==> src/rtl/cpu_debug_ctrl_if.sv <==
// Monitor-page bus between the CPU-side address decoder/ROM and the debug controller.
interface cpu_debug_ctrl_if;
    logic [7:0] A;
    logic       cs;
    logic       write;
    logic [7:0] Din;
    logic [7:0] rom_q;
    logic [7:0] Dout;

    modport master (output A, cs, write, Din, rom_q, input Dout);
    modport slave  (input A, cs, write, Din, rom_q, output Dout);
endinterface

==> src/rtl/cpu_debug_ctrl.sv <==
// 6502 debug controller: NMI halt request, vector-fetch detect, monitor overlay, shadow regs, stepping.
// Optional hardware breakpoint enabled by defining CPU_DEBUG_BREAKPOINT_EN.
module cpu_debug_ctrl #(
    parameter logic [7:0]  REG_BASE   = 8'hF0,
    parameter int          NMI_PULSE  = 128,
    parameter logic [15:0] VEC_ADDR   = 16'hFFFA,
    parameter int          STEP_INSNS = 1
) (
    input  logic                   clk,
    input  logic                   rst_n,
    cpu_debug_ctrl_if.slave        mon,
    input  logic                   b_step,
    input  logic                   b_runhalt,
    input  logic [15:0]            cpu_addr,
    input  logic                   cpu_rd,
    input  logic                   cpu_sync,
    input  logic                   cpu_valid,
    output logic [7:0]             acc,
    output logic [7:0]             x,
    output logic [7:0]             y,
    output logic [7:0]             sp,
    output logic [7:0]             sr,
    output logic [15:0]            pc,
    output logic                   nmi_n,
    output logic                   overlay,
    output logic                   stopped
);
    typedef enum logic [1:0] {
        S_RUN     = 2'd0,
        S_STOPPED = 2'd1,
        S_ARMED   = 2'd2,
        S_STEP    = 2'd3
    } state_t;

    localparam int            CW       = $clog2(NMI_PULSE);
    localparam logic [CW-1:0] PULSE_M1 = CW'(NMI_PULSE - 1);
`ifdef CPU_DEBUG_BREAKPOINT_EN
    localparam logic [7:0]    WIN_LAST = 8'd11;
`else
    localparam logic [7:0]    WIN_LAST = 8'd8;
`endif

    state_t        state_q, state_d;
    logic          ovl_q, ovl_d;
    logic [7:0]    step_q, step_d;
    logic          nmi_req;
    logic          nmi_n_q;
    logic [CW-1:0] nmi_cnt_q;
    logic [7:0]    regs_q [0:6];
    logic          hit_q;
    logic [7:0]    rdata_q;
    logic [7:0]    rd_data;
    logic          bp_fire;
    logic          bp_hit;

    logic [7:0] off;
    logic       win, wr, cmd_resume, cmd_step, vec_hit, sync_ev;
    assign off        = mon.A - REG_BASE;
    assign win        = (off <= WIN_LAST);
    assign wr         = mon.cs & mon.write;
    assign cmd_resume = wr & (off == 8'd8) & mon.Din[0];
    assign cmd_step   = wr & (off == 8'd8) & mon.Din[1];
    assign vec_hit    = cpu_valid & cpu_rd & (cpu_addr == VEC_ADDR);
    assign sync_ev    = cpu_valid & cpu_sync;

`ifdef CPU_DEBUG_BREAKPOINT_EN
    logic [15:0] bp_q;
    logic        bpen_q, bp_hit_q;
    assign bp_fire = bpen_q & sync_ev & (cpu_addr == bp_q);
    assign bp_hit  = bp_hit_q;

    always_ff @(posedge clk or negedge rst_n) begin
        if (!rst_n) begin
            bp_q     <= '0;
            bpen_q   <= 1'b0;
            bp_hit_q <= 1'b0;
        end else begin
            if (wr && off == 8'd9)  bp_q[7:0]  <= mon.Din;
            if (wr && off == 8'd10) bp_q[15:8] <= mon.Din;
            if (wr && off == 8'd11) begin
                bpen_q   <= mon.Din[0];
                bp_hit_q <= 1'b0;
            end
            // a new hit in the same cycle as a bpctl write stays visible
            if (state_q == S_RUN && bp_fire) bp_hit_q <= 1'b1;
        end
    end
`else
    assign bp_fire = 1'b0;
    assign bp_hit  = 1'b0;
`endif

    always_comb begin
        rd_data = 8'h00;
        case (off)
            8'd0, 8'd1, 8'd2, 8'd3, 8'd4, 8'd5, 8'd6: rd_data = regs_q[off[2:0]];
            8'd7: rd_data = {state_q == S_STOPPED, state_q == S_STEP, bp_hit, 3'b000, state_q};
`ifdef CPU_DEBUG_BREAKPOINT_EN
            8'd9:  rd_data = bp_q[7:0];
            8'd10: rd_data = bp_q[15:8];
            8'd11: rd_data = {7'd0, bpen_q};
`endif
            default: rd_data = 8'h00;
        endcase
    end

    // hit_q resets high with zero data so Dout reads 0 while in reset
    always_ff @(posedge clk or negedge rst_n) begin
        if (!rst_n) begin
            for (int i = 0; i < 7; i++) regs_q[i] <= 8'h00;
            hit_q   <= 1'b1;
            rdata_q <= 8'h00;
        end else begin
            hit_q   <= mon.cs & ~mon.write & win;
            rdata_q <= rd_data;
            if (wr && off < 8'd7) regs_q[off[2:0]] <= mon.Din;
        end
    end

    always_comb begin
        state_d = state_q;
        ovl_d   = ovl_q;
        step_d  = step_q;
        nmi_req = 1'b0;
        case (state_q)
            S_RUN: begin
                if (bp_fire | b_runhalt | b_step) begin
                    nmi_req = 1'b1;
                    state_d = S_ARMED;
                end
            end
            S_ARMED: begin
                if (vec_hit) begin
                    state_d = S_STOPPED;
                    ovl_d   = 1'b1;
                end
            end
            S_STOPPED: begin
                if (cmd_resume)     state_d = S_RUN;
                else if (cmd_step)  state_d = S_STEP;
                else if (b_runhalt) state_d = S_RUN;
                else if (b_step)    state_d = S_STEP;
                if (state_d != S_STOPPED) begin
                    ovl_d  = 1'b0;
                    step_d = 8'd0;
                end
            end
            S_STEP: begin
                // the fetch after STEP_INSNS completed instructions re-halts
                if (sync_ev) begin
                    if (step_q == 8'(STEP_INSNS)) begin
                        nmi_req = 1'b1;
                        state_d = S_ARMED;
                    end else begin
                        step_d = step_q + 8'd1;
                    end
                end
            end
            default: state_d = S_RUN;
        endcase
    end

    always_ff @(posedge clk or negedge rst_n) begin
        if (!rst_n) begin
            state_q   <= S_RUN;
            ovl_q     <= 1'b0;
            step_q    <= 8'd0;
            nmi_n_q   <= 1'b1;
            nmi_cnt_q <= '0;
        end else begin
            state_q <= state_d;
            ovl_q   <= ovl_d;
            step_q  <= step_d;
            if (!nmi_n_q) begin
                if (nmi_cnt_q == '0) nmi_n_q   <= 1'b1;
                else                 nmi_cnt_q <= nmi_cnt_q - 1'b1;
            end else if (nmi_req) begin
                nmi_n_q   <= 1'b0;
                nmi_cnt_q <= PULSE_M1;
            end
        end
    end

    assign mon.Dout = hit_q ? rdata_q : mon.rom_q;
    assign acc      = regs_q[0];
    assign x        = regs_q[1];
    assign y        = regs_q[2];
    assign sp       = regs_q[3];
    assign pc       = {regs_q[5], regs_q[4]};
    assign sr       = regs_q[6];
    assign nmi_n    = nmi_n_q;
    assign overlay  = ovl_q;
    assign stopped  = (state_q == S_STOPPED);
endmodule

==> src/flat_wrapper.sv <==
// flat-port wrapper written by rule: the top's interface ports become plain ports
module cpu_debug_ctrl_flat 
#(
    parameter logic [7:0]  REG_BASE   = 8'hF0,
    parameter int          NMI_PULSE  = 128,
    parameter logic [15:0] VEC_ADDR   = 16'hFFFA,
    parameter int          STEP_INSNS = 1
)
  (clk, rst_n, b_step, b_runhalt, cpu_addr, cpu_rd, cpu_sync, cpu_valid, acc, x, y, sp, sr, pc, nmi_n, overlay, stopped, mon_A, mon_cs, mon_write, mon_Din, mon_rom_q, mon_Dout);
  cpu_debug_ctrl_if mon_i ();
  input  logic clk;
  input  logic rst_n;
  input  logic b_step;
  input  logic b_runhalt;
  input  logic [15:0] cpu_addr;
  input  logic cpu_rd;
  input  logic cpu_sync;
  input  logic cpu_valid;
  output logic [7:0] acc;
  output logic [7:0] x;
  output logic [7:0] y;
  output logic [7:0] sp;
  output logic [7:0] sr;
  output logic [15:0] pc;
  output logic nmi_n;
  output logic overlay;
  output logic stopped;
  input wire logic [$bits(mon_i.A)-1:0] mon_A;
  input wire logic [$bits(mon_i.cs)-1:0] mon_cs;
  input wire logic [$bits(mon_i.write)-1:0] mon_write;
  input wire logic [$bits(mon_i.Din)-1:0] mon_Din;
  input wire logic [$bits(mon_i.rom_q)-1:0] mon_rom_q;
  output wire logic [$bits(mon_i.Dout)-1:0] mon_Dout;
  assign mon_i.A = mon_A;
  assign mon_i.cs = mon_cs;
  assign mon_i.write = mon_write;
  assign mon_i.Din = mon_Din;
  assign mon_i.rom_q = mon_rom_q;
  assign mon_Dout = mon_i.Dout;
  cpu_debug_ctrl #(.REG_BASE(REG_BASE), .NMI_PULSE(NMI_PULSE), .VEC_ADDR(VEC_ADDR), .STEP_INSNS(STEP_INSNS)) u_core (.clk(clk), .rst_n(rst_n), .mon(mon_i), .b_step(b_step), .b_runhalt(b_runhalt), .cpu_addr(cpu_addr), .cpu_rd(cpu_rd), .cpu_sync(cpu_sync), .cpu_valid(cpu_valid), .acc(acc), .x(x), .y(y), .sp(sp), .sr(sr), .pc(pc), .nmi_n(nmi_n), .overlay(overlay), .stopped(stopped));
endmodule
==> config.mk <==
export PLATFORM = ihp-sg13g2
export DESIGN_NAME = cpu_debug_ctrl_flat
export DESIGN_NICKNAME = d
export VERILOG_FILES = /design/src/rtl/cpu_debug_ctrl_if.sv /design/src/rtl/cpu_debug_ctrl.sv /design/src/flat_wrapper.sv
export SDC_FILE = /design/constraint.sdc
export NUM_CORES = 1
export LEC_CHECK = 0
export BUFFER_PORTS_ARGS = -buffer_cell sg13g2_buf_2
export CORE_MARGIN = 17
export CORE_UTILIZATION = 35
export CTS_CLUSTER_SIZE = 6
export DETAILED_ROUTE_END_ITERATION = 10
export GPL_ROUTABILITY_DRIVEN = 0
export HOLD_SLACK_MARGIN = 0.05
export PLACE_DENSITY = 0.66
export SLEW_MARGIN = 40
export SYNTH_ARGS = -nofsm -noshare
export SYNTH_HDL_FRONTEND = slang
export SYNTH_SLANG_ARGS = --single-unit
==> constraint.sdc <==
create_clock -name clk -period 1.35 [get_ports clk]
set_input_delay 0 -clock clk [delete_from_list [all_inputs] [get_ports clk]]
set_output_delay 0 -clock clk [all_outputs]
set_load 0.005 [all_outputs]
# Word-level counts from Yosys, hierarchy flattened
# Cells that the tools add are included.
[totals] reg_bits=84 out_inout_bits=67
[op_classes] add_sub_neg=3 order_cmp=4 n_eq_ne=22 n_mux=35 bitwise=12 reduce_logical=12
[op_table] operator="bitwise mux 56 bit" count=1
[op_table] operator="2-to-1 mux 8 bit" count=7
[op_table] operator="== test 8 x 3 -> 1 bit, second input constant" count=4
[op_table] operator="one-hot mux 8 bit (2 select lines)" count=2
[op_table] operator="binary-select mux 8 bit (select 3 bit)" count=1
[op_table] operator="demux 8 bit (select 3 bit)" count=1
[op_table] operator="2-to-1 mux 7 bit" count=3
[op_table] operator="2-to-1 mux 2 bit" count=9
[op_table] operator="== test 16 bit, second input constant" count=1
[op_table] operator="== test 8 x 1 -> 1 bit, second input constant" count=2
[op_table] operator="== test 8 x 2 -> 1 bit, second input constant" count=2
[op_table] operator="!= test 2 x 1 -> 1 bit, second input constant" count=7
[op_table] operator="bitwise AND 1 bit" count=9
[op_table] operator="adder 8 x 1 -> 8 bit, second input constant" count=1
[op_table] operator="== test 8 x 4 -> 1 bit, second input constant" count=1
[op_table] operator="less-or-equal comparator 8 x 4 -> 1 bit, second input constant" count=1
[op_table] operator="logical NOT 8 bit" count=1
[op_table] operator="< comparator 8 x 3 -> 1 bit, second input constant" count=1
[op_table] operator="2-to-1 mux 1 bit" count=8
[op_table] operator="one-hot mux 2 bit (4 select lines)" count=1
[op_table] operator="AND reduction 4 bit" count=2
[op_table] operator="subtractor 8 bit, second input constant" count=1
[op_table] operator="logical NOT 7 bit" count=1
[op_table] operator="OR reduction 7 bit" count=1
[op_table] operator="15 further kinds" count=20

# Depth between registers and ports, before layout
# Gate-level depths: netlist of the first run.
[depth] word_depth=10 depth_mapped=8 depth_no_buf=5

# Least setup slack after synthesis of the first run
# Ideal clock, no wire load.
[synth_path] kind="reg2reg" from="reg u_core.step_q[4]" to="reg u_core.nmi_cnt_q[5]" arrival_time_ns=0.938 setup_slack_ns=0.291 stages_incl_launch_ff=8 path_buffers=2 period_less_slack_ns=1.059 cell_sequence="dfrbpq_1 -> buf_2 -> nor4_2 -> and4_1 -> a221oi_1 -> buf_2 -> o21ai_1 -> nand2b_1"
[synth_between] elab_chain_len=6
[synth_rtl] element="start: declaration" line="cpu_debug_ctrl.sv:45" text="logic [7:0] step_q, step_d;"
[synth_rtl] element="start signal: assignment" line="cpu_debug_ctrl.sv:173" text="step_q <= step_d;"
[synth_rtl] element="== test 8 x 1 -> 1 bit" line="cpu_debug_ctrl.sv:151" text="if (step_q == 8'(STEP_INSNS)) begin"
[synth_rtl] element="2-to-1 mux 1 bit" line="cpu_debug_ctrl.sv:151"
[synth_rtl] element="2-to-1 mux 1 bit" line="cpu_debug_ctrl.sv:150" text="if (sync_ev) begin"
[synth_rtl] element="one-hot mux 1 bit (2 select lines)" line="cpu_debug_ctrl.sv:125" text="case (state_q)"
[synth_rtl] element="!= test 2 x 1 -> 1 bit (no source line)"
[synth_rtl] element="AND reduction 2 bit (no source line)"
[synth_rtl] element="end signal: assignment" line="cpu_debug_ctrl.sv:176" text="else nmi_cnt_q <= nmi_cnt_q - 1'b1;"
[synth_rtl] element="end: declaration" line="cpu_debug_ctrl.sv:48" text="logic [CW-1:0] nmi_cnt_q;"
# Every way passes these cells.
# A chain may end at the register's enable or synchronous reset.

# Worst setup path in the final report of the first run
[layout_path] from="in mon_A[3]" to="reg u_core.state_q[0]"
[layout_between] elab_chain_len=8
[layout_rtl] element="start: declaration" line="flat_wrapper.sv:28" text="input wire logic [$bits(mon_i.A)-1:0] mon_A;"
[layout_rtl] element="subtractor 8 bit (*)" line="cpu_debug_ctrl.sv:58" text="assign off = mon.A - REG_BASE;"
[layout_rtl] element="== test 8 x 4 -> 1 bit (*)" line="cpu_debug_ctrl.sv:61, cpu_debug_ctrl.sv:62"
[layout_rtl] element="bitwise AND 1 bit (*)" line="cpu_debug_ctrl.sv:61, cpu_debug_ctrl.sv:62"
[layout_rtl] element="bitwise AND 1 bit" line="cpu_debug_ctrl.sv:62" text="assign cmd_step = wr & (off == 8'd8) & mon.Din[1];"
[layout_rtl] element="2-to-1 mux 2 bit" line="cpu_debug_ctrl.sv:140" text="else if (cmd_step) state_d = S_STEP;"
[layout_rtl] element="2-to-1 mux 2 bit (*)" line="cpu_debug_ctrl.sv:139" text="if (cmd_resume) state_d = S_RUN;"
[layout_rtl] element="2-to-1 mux 2 bit (*)" line="cpu_debug_ctrl.sv:125"
[layout_rtl] element="one-hot mux 2 bit (4 select lines) (*)" line="cpu_debug_ctrl.sv:125"
[layout_rtl] element="end signal: assignment" line="cpu_debug_ctrl.sv:171" text="state_q <= state_d;"
[layout_rtl] element="end: declaration" line="cpu_debug_ctrl.sv:43" text="state_t state_q, state_d;"
# Every way passes the cells marked *; elsewhere a longest branch is shown, timed or not. The select of a mux whose other input is x is not followed.

==> impl_results.md, run 1 <==
* Via/cell ratio at 6.13
* Run status: complete, but fails checks
* Synth warn at 1
* Max Buffers Root-to-Sink at 2
* Hold wc startpoint: cpu_addr[4]
* Slew HR at 0.877
* Vias in the first global route at 3681
* Metal4 usage at 0
* Xor/xnor cell area share of the yosys netlist at 0
* Largest family of logic cells by synthesized area: multiplexers
* Startpoint types: input pin
* Final Util at 0.466
* Setup CP Type: input pin to flip-flop
* Die Width at approximately 180 µm
* Hold WS at 0.0398 ns
* Pre-CTS setup slack at 0.0681 ns
* Leakage at 783 nW
* Io pins at between 100 and 150
* Final cell count without fillers at 570
* Metal3 Usage GRT at 0.116
* Final setup vio count at 0
* Failing checks: max-fanout violations
* Post-route worst setup slack at 0.131 ns
* DRT iter0 DRCs at 153
* N_taps at 0
* RSZ-0062 raised after global routing: false
* Final hold vios at 0
* Register area share after synthesis at 0.531
* Post-Syn Area at about 7700 µm²
* CTS tree: built
* R2R Path Start: u_core.step_q[4]
* Worst flop-to-flop path endpoint: u_core.nmi_cnt_q[3]
* First drt pass iteration count at 4
* Hold Path Stages at 4
* Layout area overhead at 28.3%
* Initial Util at 0.364
* CTS Buf Count at 17
* CTS clk-pin slew, worst paths at 0.03 ns
* Worst-Margin Slew at 0.309 ns
* Inst Count DP at roughly 530
* Fillers at 1220
* Die Y-Extent at 183 µm
* Setup TNS at 0 ns
* Routed WL per cell at 31.8 µm
* ANT cells at 0
* All-Layer GR Usage at 0.0732
* Detail Route Metal4 WL at 410 µm
* WP data arrival at 1.39 ns
* Yosys reg bits at 84
* Post-DRT Antenna Nets at 0
* Minimum clock period at 1.22 ns
* Metal2 WL at around 9.5 mm
* Mux cell area share after synthesis at 0.188
* Max-fanout violation count at 1
* Share of cells above drive strength 1 at 0.253
* Metal3 routed WL at roughly 8 mm
* Vias at 3496
* Simple-Gate Fraction of Synth Area at 0.130
* Number of antenna violations at the first check in global routing at 0
* Slew Viols, Final at 0
* Nets at between 600 and 700
* CP max FO at 4
* Wirelength, routed at 18.1 mm
* VDD IR max at 5.56 mV
* Hold EP: u_core.overlay
* Max cap viols at 0
* Cells on worst reg2reg path at 6
* Distinct cell type count after synthesis at 32
* Grt Metal2 use at 0.185
* PD cells at 650 nW/µm²
* Clock sinks at 84
* Power, Total at about 6.5 mW
* Fmax achieved at between 800 and 900 MHz
* CP endpoint kind: flip-flop
* FP Rows at 38
* Cell Area, Placed at 8880 µm²
* Die footprint at 33400 µm²
* Port bufs at 115
* Root cell of the clock tree: buf_8
* Hold WC Path Type: input pin to flip-flop
* Worst Clk Skew at 0.00674 ns
* Largest net degree at the start of global routing at 17
* Gr busiest metal: Metal2
* Final Cycle Share at 0.903
* Post-Layout Inst Area at 9940 µm²
* Syn nets at 438
* Setup slack, reg-to-reg at 0.15 ns
* Mean Syn Cell Area at 19.9 µm²
* Core Box Area at 21300 µm²
* Clock latency on the worst-skew pair at slightly below 0.3 ns
* First-pass GRT wire length at about 27 mm
* H-tree levels at 4
* Required time worst endpoint at 1.53 ns
* DRC viols at 0
* Cells after synthesis at 389
* Hpwl dp at 14.3 mm
* Compound-cell area share of the yosys netlist at 0.0941
* GRT overflow at 0
-- Yosys cell counts (all sizes together) --
| cell | instances | area [µm²] |
|---|---|---|
| a21o | 3 | 38.1 |
| a21oi | 28 | 259 |
| a221oi | 7 | 102 |
| a22oi | 12 | 130 |
| and2 | 2 | 18.1 |
| and3 | 2 | 25.4 |
| and4 | 4 | 58.1 |
| buf | 31 | 321 |
| dfrbpq | 84 | 4120 |
| inv | 20 | 111 |
| mux2 | 72 | 1310 |
| mux4 | 4 | 152 |
| nand2 | 6 | 43.5 |
| nand2b | 9 | 81.6 |
| nand3 | 12 | 109 |
| nand3b | 4 | 50.8 |
| nand4 | 7 | 76.2 |
| nor2 | 26 | 200 |
| nor2b | 10 | 90.7 |
| nor3 | 9 | 81.6 |
| nor4 | 5 | 76.2 |
| o21ai | 22 | 200 |
| or2 | 8 | 72.6 |
| or3 | 1 | 12.7 |
| or4 | 1 | 14.5 |
-- how the worst max path moves through the flow --
stage	start	end	slack, ns	cells past startpoint
5_1_grt	u_core.step_q[4]	u_core.nmi_cnt_q[3]	0.09	6
4_1_cts	mon_A[3]	u_core.state_q[0]	0.07	8
3_5_place_dp	mon_A[7]	u_core.step_q[0]	0.07	7
2_1_floorplan	u_core.step_q[4]	u_core.nmi_cnt_q[5]	0.29	7
6_report	mon_A[3]	u_core.state_q[0]	0.13	8
3_3_place_gp	mon_A[7]	u_core.sp[1]	0.1	6
-- final cells by class --
cell class,instances,area (µm²),area share
sequential,84,4120,0.414
multi-input combinational,254,3210,0.323
timing repair buffer,183,1690,0.170
clock buffer,17,749,0.0754
inverter,20,111,0.0111
clock inverter,12,65.3,0.00657
-- sequential cells by signal (all words and copies together) (netlist names) --
name and count:
u_core.sp 8, u_core.acc 8, u_core.rdata_q 8, u_core.pc 16, u_core.y 8, u_core.state_q 2, u_core.overlay 1, u_core.step_q 8
u_core.nmi_n 1, u_core.sr 8, u_core.hit_q 1, u_core.nmi_cnt_q 7, u_core.x 8
-- kinds of logic after synthesis --
logic type | Yosys count
AO/OA/AOI/OAI | 72
buffers and inverters | 51
flip-flops | 84
multiplexers | 76
AND/OR/NAND/NOR | 106
-- cell usage in the layout, fill, tap and decap left out, types with 4 or more instances in the layout --
cell type,synthesis,final
mux4_1,4,4
buf_2,3,118
dfrbpq_1,84,84
dlygate4sd3_1,0,14
nand3_1,12,12
buf_1,18,50
nand2b_1,9,9
and4_1,4,4
mux2_1,72,72
a22oi_1,12,12
buf_16,0,16
nor3_1,9,9
nor2b_1,10,10
nand4_1,7,7
o21ai_1,22,22
nor2_1,23,23
a221oi_1,7,7
inv_1,19,31
a21oi_1,27,27
nand3b_1,4,4
nand2_1,6,6
or2_1,8,8
-- power breakdown --
part	internal, mW	total, mW	switching, mW
clock network	1.80	2.61	0.813
registers	3.42	3.47	0.0516
logic	0.187	0.369	0.182
-- metal layers --
metal,vias to the layer above,part of all wire
Metal1,1811,-
Metal2,1604,0.52
Metal3,81,0.45
Metal5,-,0
Metal4,0,0.023
-- what timing repair did --
item	in CTS	in global routing
endpoints found under the hold margin	53	0
hold buffers	14	0
setup endpoints to repair	0	1
setup buffers	0	0
gates resized for setup	0	1
-- worst max-delay path, cell delays in order --
cell and delay, ns:
dlygate4sd3_1 0.37, buf_2 0.11, inv_1 0.06, nor4_2 0.20
a21oi_1 0.11, dlygate4sd3_1 0.39, nor2b_1 0.06, a21o_1 0.11
Power figures use the tool's default switching activity.
==> run 2, diff against run 1 <==
--- a/config.mk
+++ b/config.mk
@@ -7,12 +7,12 @@
 export LEC_CHECK = 0
 export BUFFER_PORTS_ARGS = -buffer_cell sg13g2_buf_2
 export CORE_MARGIN = 17
-export CORE_UTILIZATION = 35
+export CORE_UTILIZATION = 45
 export CTS_CLUSTER_SIZE = 6
 export DETAILED_ROUTE_END_ITERATION = 10
 export GPL_ROUTABILITY_DRIVEN = 0
 export HOLD_SLACK_MARGIN = 0.05
-export PLACE_DENSITY = 0.66
+export PLACE_DENSITY = 0.79
 export SLEW_MARGIN = 40
 export SYNTH_ARGS = -nofsm -noshare
 export SYNTH_HDL_FRONTEND = slang
==> impl_results.md, run 2 (synthesis results as in run 1) <==
* Cell Area, Placed at around 8900 µm²
* All-Layer GR Usage at 0.0906
* Number of antenna violations at the first check in global routing at 0
* Clock power frac at 0.292
* DRT iter0 DRCs at 237
* Slew Viols, Final at 0
* WP data arrival at 1.56 ns
* Startpoint types: input pin
* Fmax achieved at 748 MHz
* Inst Count DP at 524
* Max cap viols at 0
* Vias in the first global route at 3716
* Cells on worst reg2reg path at 5
* Die footprint at 27300 µm²
* R2R Path Start: u_core.step_q[4]
* Fillers at 855
* Most common cell after layout, fill and taps aside: buf_2
* Wirelength, routed at 18.1 mm
* Vias at 3663
* Combinational power share at 0.071
* Hold WC Path Type: input pin to flip-flop
* Clock sinks at 84
* Worst-Margin Slew at 0.361 ns
* Port bufs at 115
* N_taps at 0
* GRT overflow at 0
* Core Box Area at 16800 µm²
* CTS clk-pin slew, worst paths at around 0.04 ns
* Internal at 4.54 mW
* Max Buffers Root-to-Sink at 2
* CP endpoint kind: flip-flop
* Worst Clk Skew at around 0.0033 ns
* Minimum clock period at 1.34 ns
* Post-Layout Inst Area at 9760 µm²
* Die Y-Extent at approximately 170 µm
* Share of cells above drive strength 1 at 0.250
* CP max FO at 5
* Slew HR at 0.856
* Clock latency on the worst-skew pair at between 0.3 and 0.4 ns
* Via/cell ratio at between 6 and 7
* Io pins at 116
* Largest net degree at the start of global routing at 17
* Post-DRT Antenna Nets at 0
* Die Width at 165 µm
* CTS tree: built
* Failing checks: max-fanout violations
* Leakage at 509 nW
* H-tree levels at 4
* Commonest cells after routing, fill and taps aside: buf_2 (117), dfrbpq_1 (84), mux2_1 (72), buf_1 (49), inv_1 (31)
* Setup CP Type: input pin to flip-flop
* Hpwl dp at between 10 and 15 mm
* VDD IR max at between 6 and 7 mV
* Final Cycle Share at 0.991
* ANT cells at 0
* First-pass GRT wire length at around 27 mm
* Max reg flops at 16
* Layout area overhead at 26.0%
* Run status: complete, but fails checks
* Initial Util at 0.462
* Final hold vios at 0
* Sw Share at 0.166
* Max-fanout violation count at 1
* Required time worst endpoint at 1.57 ns
* FP Rows at 34
* Root cell of the clock tree: buf_4
* Worst setup startpoint: mon_A[1]
* Worst flop-to-flop path endpoint: u_core.step_q[2]
* PD cells at 558 nW/µm²
* First drt pass iteration count at 4
* DRC viols at 0
* CTS Buf Count at 17
* Routed WL per cell at about 31 µm
* Final cell count without fillers at 580
* Net Sw Power at between 0.9 and 1 mW
* Sequential power share at 0.637
* CP endpoint: u_core.hit_q
* Setup slack, reg-to-reg at 0.17 ns
* Nets at 619
* Final setup vio count at 0
-- run 2: cell types whose count changed in the layout (fill, tap and decap cells not counted), sizes merged --
cell and change:
dlygate4sd3 +11, buf -1
-- run 2: timing repair --
item,4_1_cts,5_1_grt
hold endpoints to repair,65,0
setup buffers,0,2
endpoints found under the setup margin,0,2
gates resized for setup,0,3
hold buffers,25,0
-- run 2: worst max-delay path, cell delays in order --
cell	delay, ns
dlygate4sd3_1	0.40
buf_8	0.10
or2_2	0.15
o21ai_1	0.08
dlygate4sd3_1	0.39
nand2_1	0.06
dlygate4sd3_1	0.38
-- run 2: power groups by stage --
| stage | Sequential, mW | Combinational [mW] | Clock (mW) |
|---|---|---|---|
| 3_5_place_dp | 3.51 | 0.342 | 0 |
| 3_3_place_gp | 3.50 | 0.331 | 0 |
| 5_1_grt | 3.48 | 0.423 | 1.70 |
| 6_report | 3.47 | 0.389 | 1.59 |
| 2_1_floorplan | 3.49 | 0.170 | 0 |
| 4_1_cts | 3.47 | 0.384 | 1.60 |
-- run 2: how the worst min path moves through the flow --
stage,from,endpoint,slack (ns),cells past startpoint
after floorplan,mon_rom_q[0],mon_Dout[0],0.08,1
after global placement,mon_rom_q[4],mon_Dout[4],0.20,3
after detailed placement,mon_A[3],u_core.hit_q,0.20,3
after CTS,cpu_valid,u_core.overlay,0.06,4
after global routing,cpu_sync,u_core.step_q[7],0.07,5
final,cpu_valid,u_core.overlay,0.05,4
-- run 2: final cells by class --
cell class | instances | area [µm²] | area share
clock buffers | 17 | 392 | 0.0402
flip-flops and latches | 84 | 4120 | 0.422
inverters | 20 | 111 | 0.0113
clock inverters | 12 | 65.3 | 0.00669
repair buffers | 193 | 1860 | 0.191
multi-input cells | 254 | 3210 | 0.329
-- run 2: routing by layer --
| layer | track usage | wire length [µm] |
|---|---|---|
| Metal2 | 0.238 | 9660 |
| Metal3 | 0.135 | 7650 |
| Metal4 | 0.00220 | 727 |
| Metal5 | 0 | 12 |
-- run 2: per-stage QoR --
stage | TNS (ns) | power (mW) | util | worst slack, ns | hold slack, ns
after floorplan | 0 | 3.66 | - | 0.291 | 0.0791
after global placement | 0 | 3.83 | 0.527 | 0.154 | 0.204
after detailed placement | 0 | 3.85 | 0.527 | 0.101 | 0.203
after CTS | 0 | 5.45 | 0.579 | 0.0352 | 0.0576
after global routing | -0.00856 | 5.60 | 0.582 | -0.00590 | 0.0712
final | 0 | 5.45 | 0.582 | 0.0123 | 0.0511
==> run 3, diff against run 2 <==
==> constraint.sdc (replaced) <==
create_clock -name clk -period 1.54 [get_ports clk]
set_input_delay 0 -clock clk [delete_from_list [all_inputs] [get_ports clk]]
set_output_delay 0 -clock clk [all_outputs]
set_load 0.005 [all_outputs]
==> impl_results.md, run 3 (synthesis results as in run 1) <==
* Run status: complete, but fails checks
* Failing checks: max-fanout violations
* Die Y-Extent at roughly 170 µm
* Slew HR at 0.851
* Largest net degree at the start of global routing at 17
* CTS Buf Count at 17
* Io pins at 116
* WP data arrival at 1.66 ns
* Minimum clock period at 1.45 ns
* Wirelength, routed at 17.7 mm
* PD cells at about 490 nW/µm²
* Routed WL per cell at 30.8 µm
* Hpwl dp at 13.6 mm
* FP Rows at 34
* Clock latency on the worst-skew pair at 0.34 ns
* CTS tree: built
* CP max FO at 3
* GRT overflow at 0
* First drt pass iteration count at 4
* Most common cell after layout, fill and taps aside: buf_2
* Initial Util at 0.462
* Power, Total at 4.77 mW
* Worst-Margin Slew at 0.374 ns
* DRC viols at 0
* CTS clk-pin slew, worst paths at 0.04 ns
* Layout area overhead at 25.6%
* Final Cycle Share at 0.942
* Vias at 3644
* Via/cell ratio at 6.35
* Clock sinks at 84
* All-Layer GR Usage at 0.0909
* CP endpoint kind: flip-flop
* Fmax achieved at ~690 MHz
* Max reg flops at 16
* Required time worst endpoint at around 1.8 ns
* Commonest cells after routing, fill and taps aside: buf_2 (118), dfrbpq_1 (84), mux2_1 (72), buf_1 (41), inv_1 (31)
* Leakage at 508 nW
* Final setup vio count at 0
* H-tree levels at 4
* Vias in the first global route at 3790
* Share of cells above drive strength 1 at 0.251
* Core Box Area at 16800 µm²
* Fillers at 867
* RSZ-0062 raised after global routing: false
* Max-fanout violation count at 1
* Setup CP Type: input pin to flip-flop
* VDD IR max at roughly 6.9 mV
* First-pass GRT wire length at 27.1 mm
* Die Width at 165 µm
* Die footprint at between 20000 and 30000 µm²
* ANT cells at 0
* Final hold vios at 0
* Port bufs at 115
* Slew Viols, Final at 0
* Hold WC Path Type: input pin to flip-flop
* Max cap viols at 0
* Setup TNS at 0 ns
* Startpoint types: input pin
* Number of antenna violations at the first check in global routing at 0
* Max Buffers Root-to-Sink at 2
* DRT iter0 DRCs at 279
* Post-DRT Antenna Nets at 0
* Worst Clk Skew at 0.00298 ns
* Root cell of the clock tree: buf_4
* N_taps at 0
* Nets at 613
==> run 3: changes by cell type in the layout (fill, tap and decap cells not counted) <==
cell / change
buf_1: -8
dlygate4sd3_1: +2
or2_1: +1
buf_4: -1
or2_2: -1
buf_2: +1
==> run 3: through the flow <==
step | cells | hold WS, ns | setup WS (ns) | utilization | cell area, µm²
2_1_floorplan | 389 | 0.0791 | 0.481 | - | 7750
3_3_place_gp | 517 | 0.198 | 0.269 | 0.525 | 8810
6_report | 574 | 0.0713 | 0.0889 | 0.580 | 9730
3_5_place_dp | 517 | 0.204 | 0.269 | 0.525 | 8810
4_1_cts | 573 | 0.0525 | 0.0300 | 0.578 | 9710
5_1_grt | 574 | 0.0784 | 0.0223 | 0.580 | 9730
==> run 3: final cells by class <==
class / instances / area (µm²) / share of cell area
Multi-Input combinational cell: 254 / 3210 / 0.330
Clock buffer: 17 / 392 / 0.0403
Timing Repair Buffer: 187 / 1830 / 0.188
Inverter: 20 / 111 / 0.0114
Sequential cell: 84 / 4120 / 0.423
Clock inverter: 12 / 65.3 / 0.00672
==> run 3: power breakdown <==
part | switching, mW | internal [mW] | total (mW)
clock network | 0.587 | 0.808 | 1.39
logic | 0.161 | 0.178 | 0.339
registers | 0.0449 | 3.00 | 3.04
total | 0.793 | 3.98 | 4.77
==> run 3: worst max-delay path, cell delays in order <==
cell	delay [ns]
dlygate4sd3_1	0.35
buf_2	0.07
nand4_1	0.22
buf_1	0.16
nor4_2	0.19
a22oi_1	0.10
dlygate4sd3_1	0.40
nand2b_1	0.08
a22oi_1	0.09
==> run 3: path summary, 6_finish.rpt <==
check                                   from                end  slack, ns  cells after the start
max in group asynchronous              rst_n       u_core.pc[4]       0.75                      5
setup reg to reg           u_core.state_q[0]     u_core.overlay       0.20                      5
setup / recovery                    mon_A[6]  u_core.state_q[1]       0.09                      9
hold reg to reg               u_core.overlay     u_core.overlay       0.32                      2
hold / removal                      mon_A[1]  u_core.rdata_q[7]       0.07                      4
min in group asynchronous              rst_n       u_core.hit_q       0.23                      2
==> run 3: timing repair <==
| item | CTS | global route |
|---|---|---|
| endpoints found under the setup margin | 0 | 4 |
| resized for setup | 0 | 2 |
| hold endpoints to repair | 78 | 0 |
| hold buffers | 27 | 0 |
| setup buffers | 0 | 1 |
==> run 3: routing by layer <==
| metal | vias to the layer above | track usage | wire (µm) |
|---|---|---|---|
| Metal5 | - | 0 | 1 |
| Metal2 | 1680 | 0.234 | 9120 |
| Metal3 | 136 | 0.136 | 7760 |
| Metal4 | 2 | 0.00440 | 815 |
| Metal1 | 1826 | - | - |
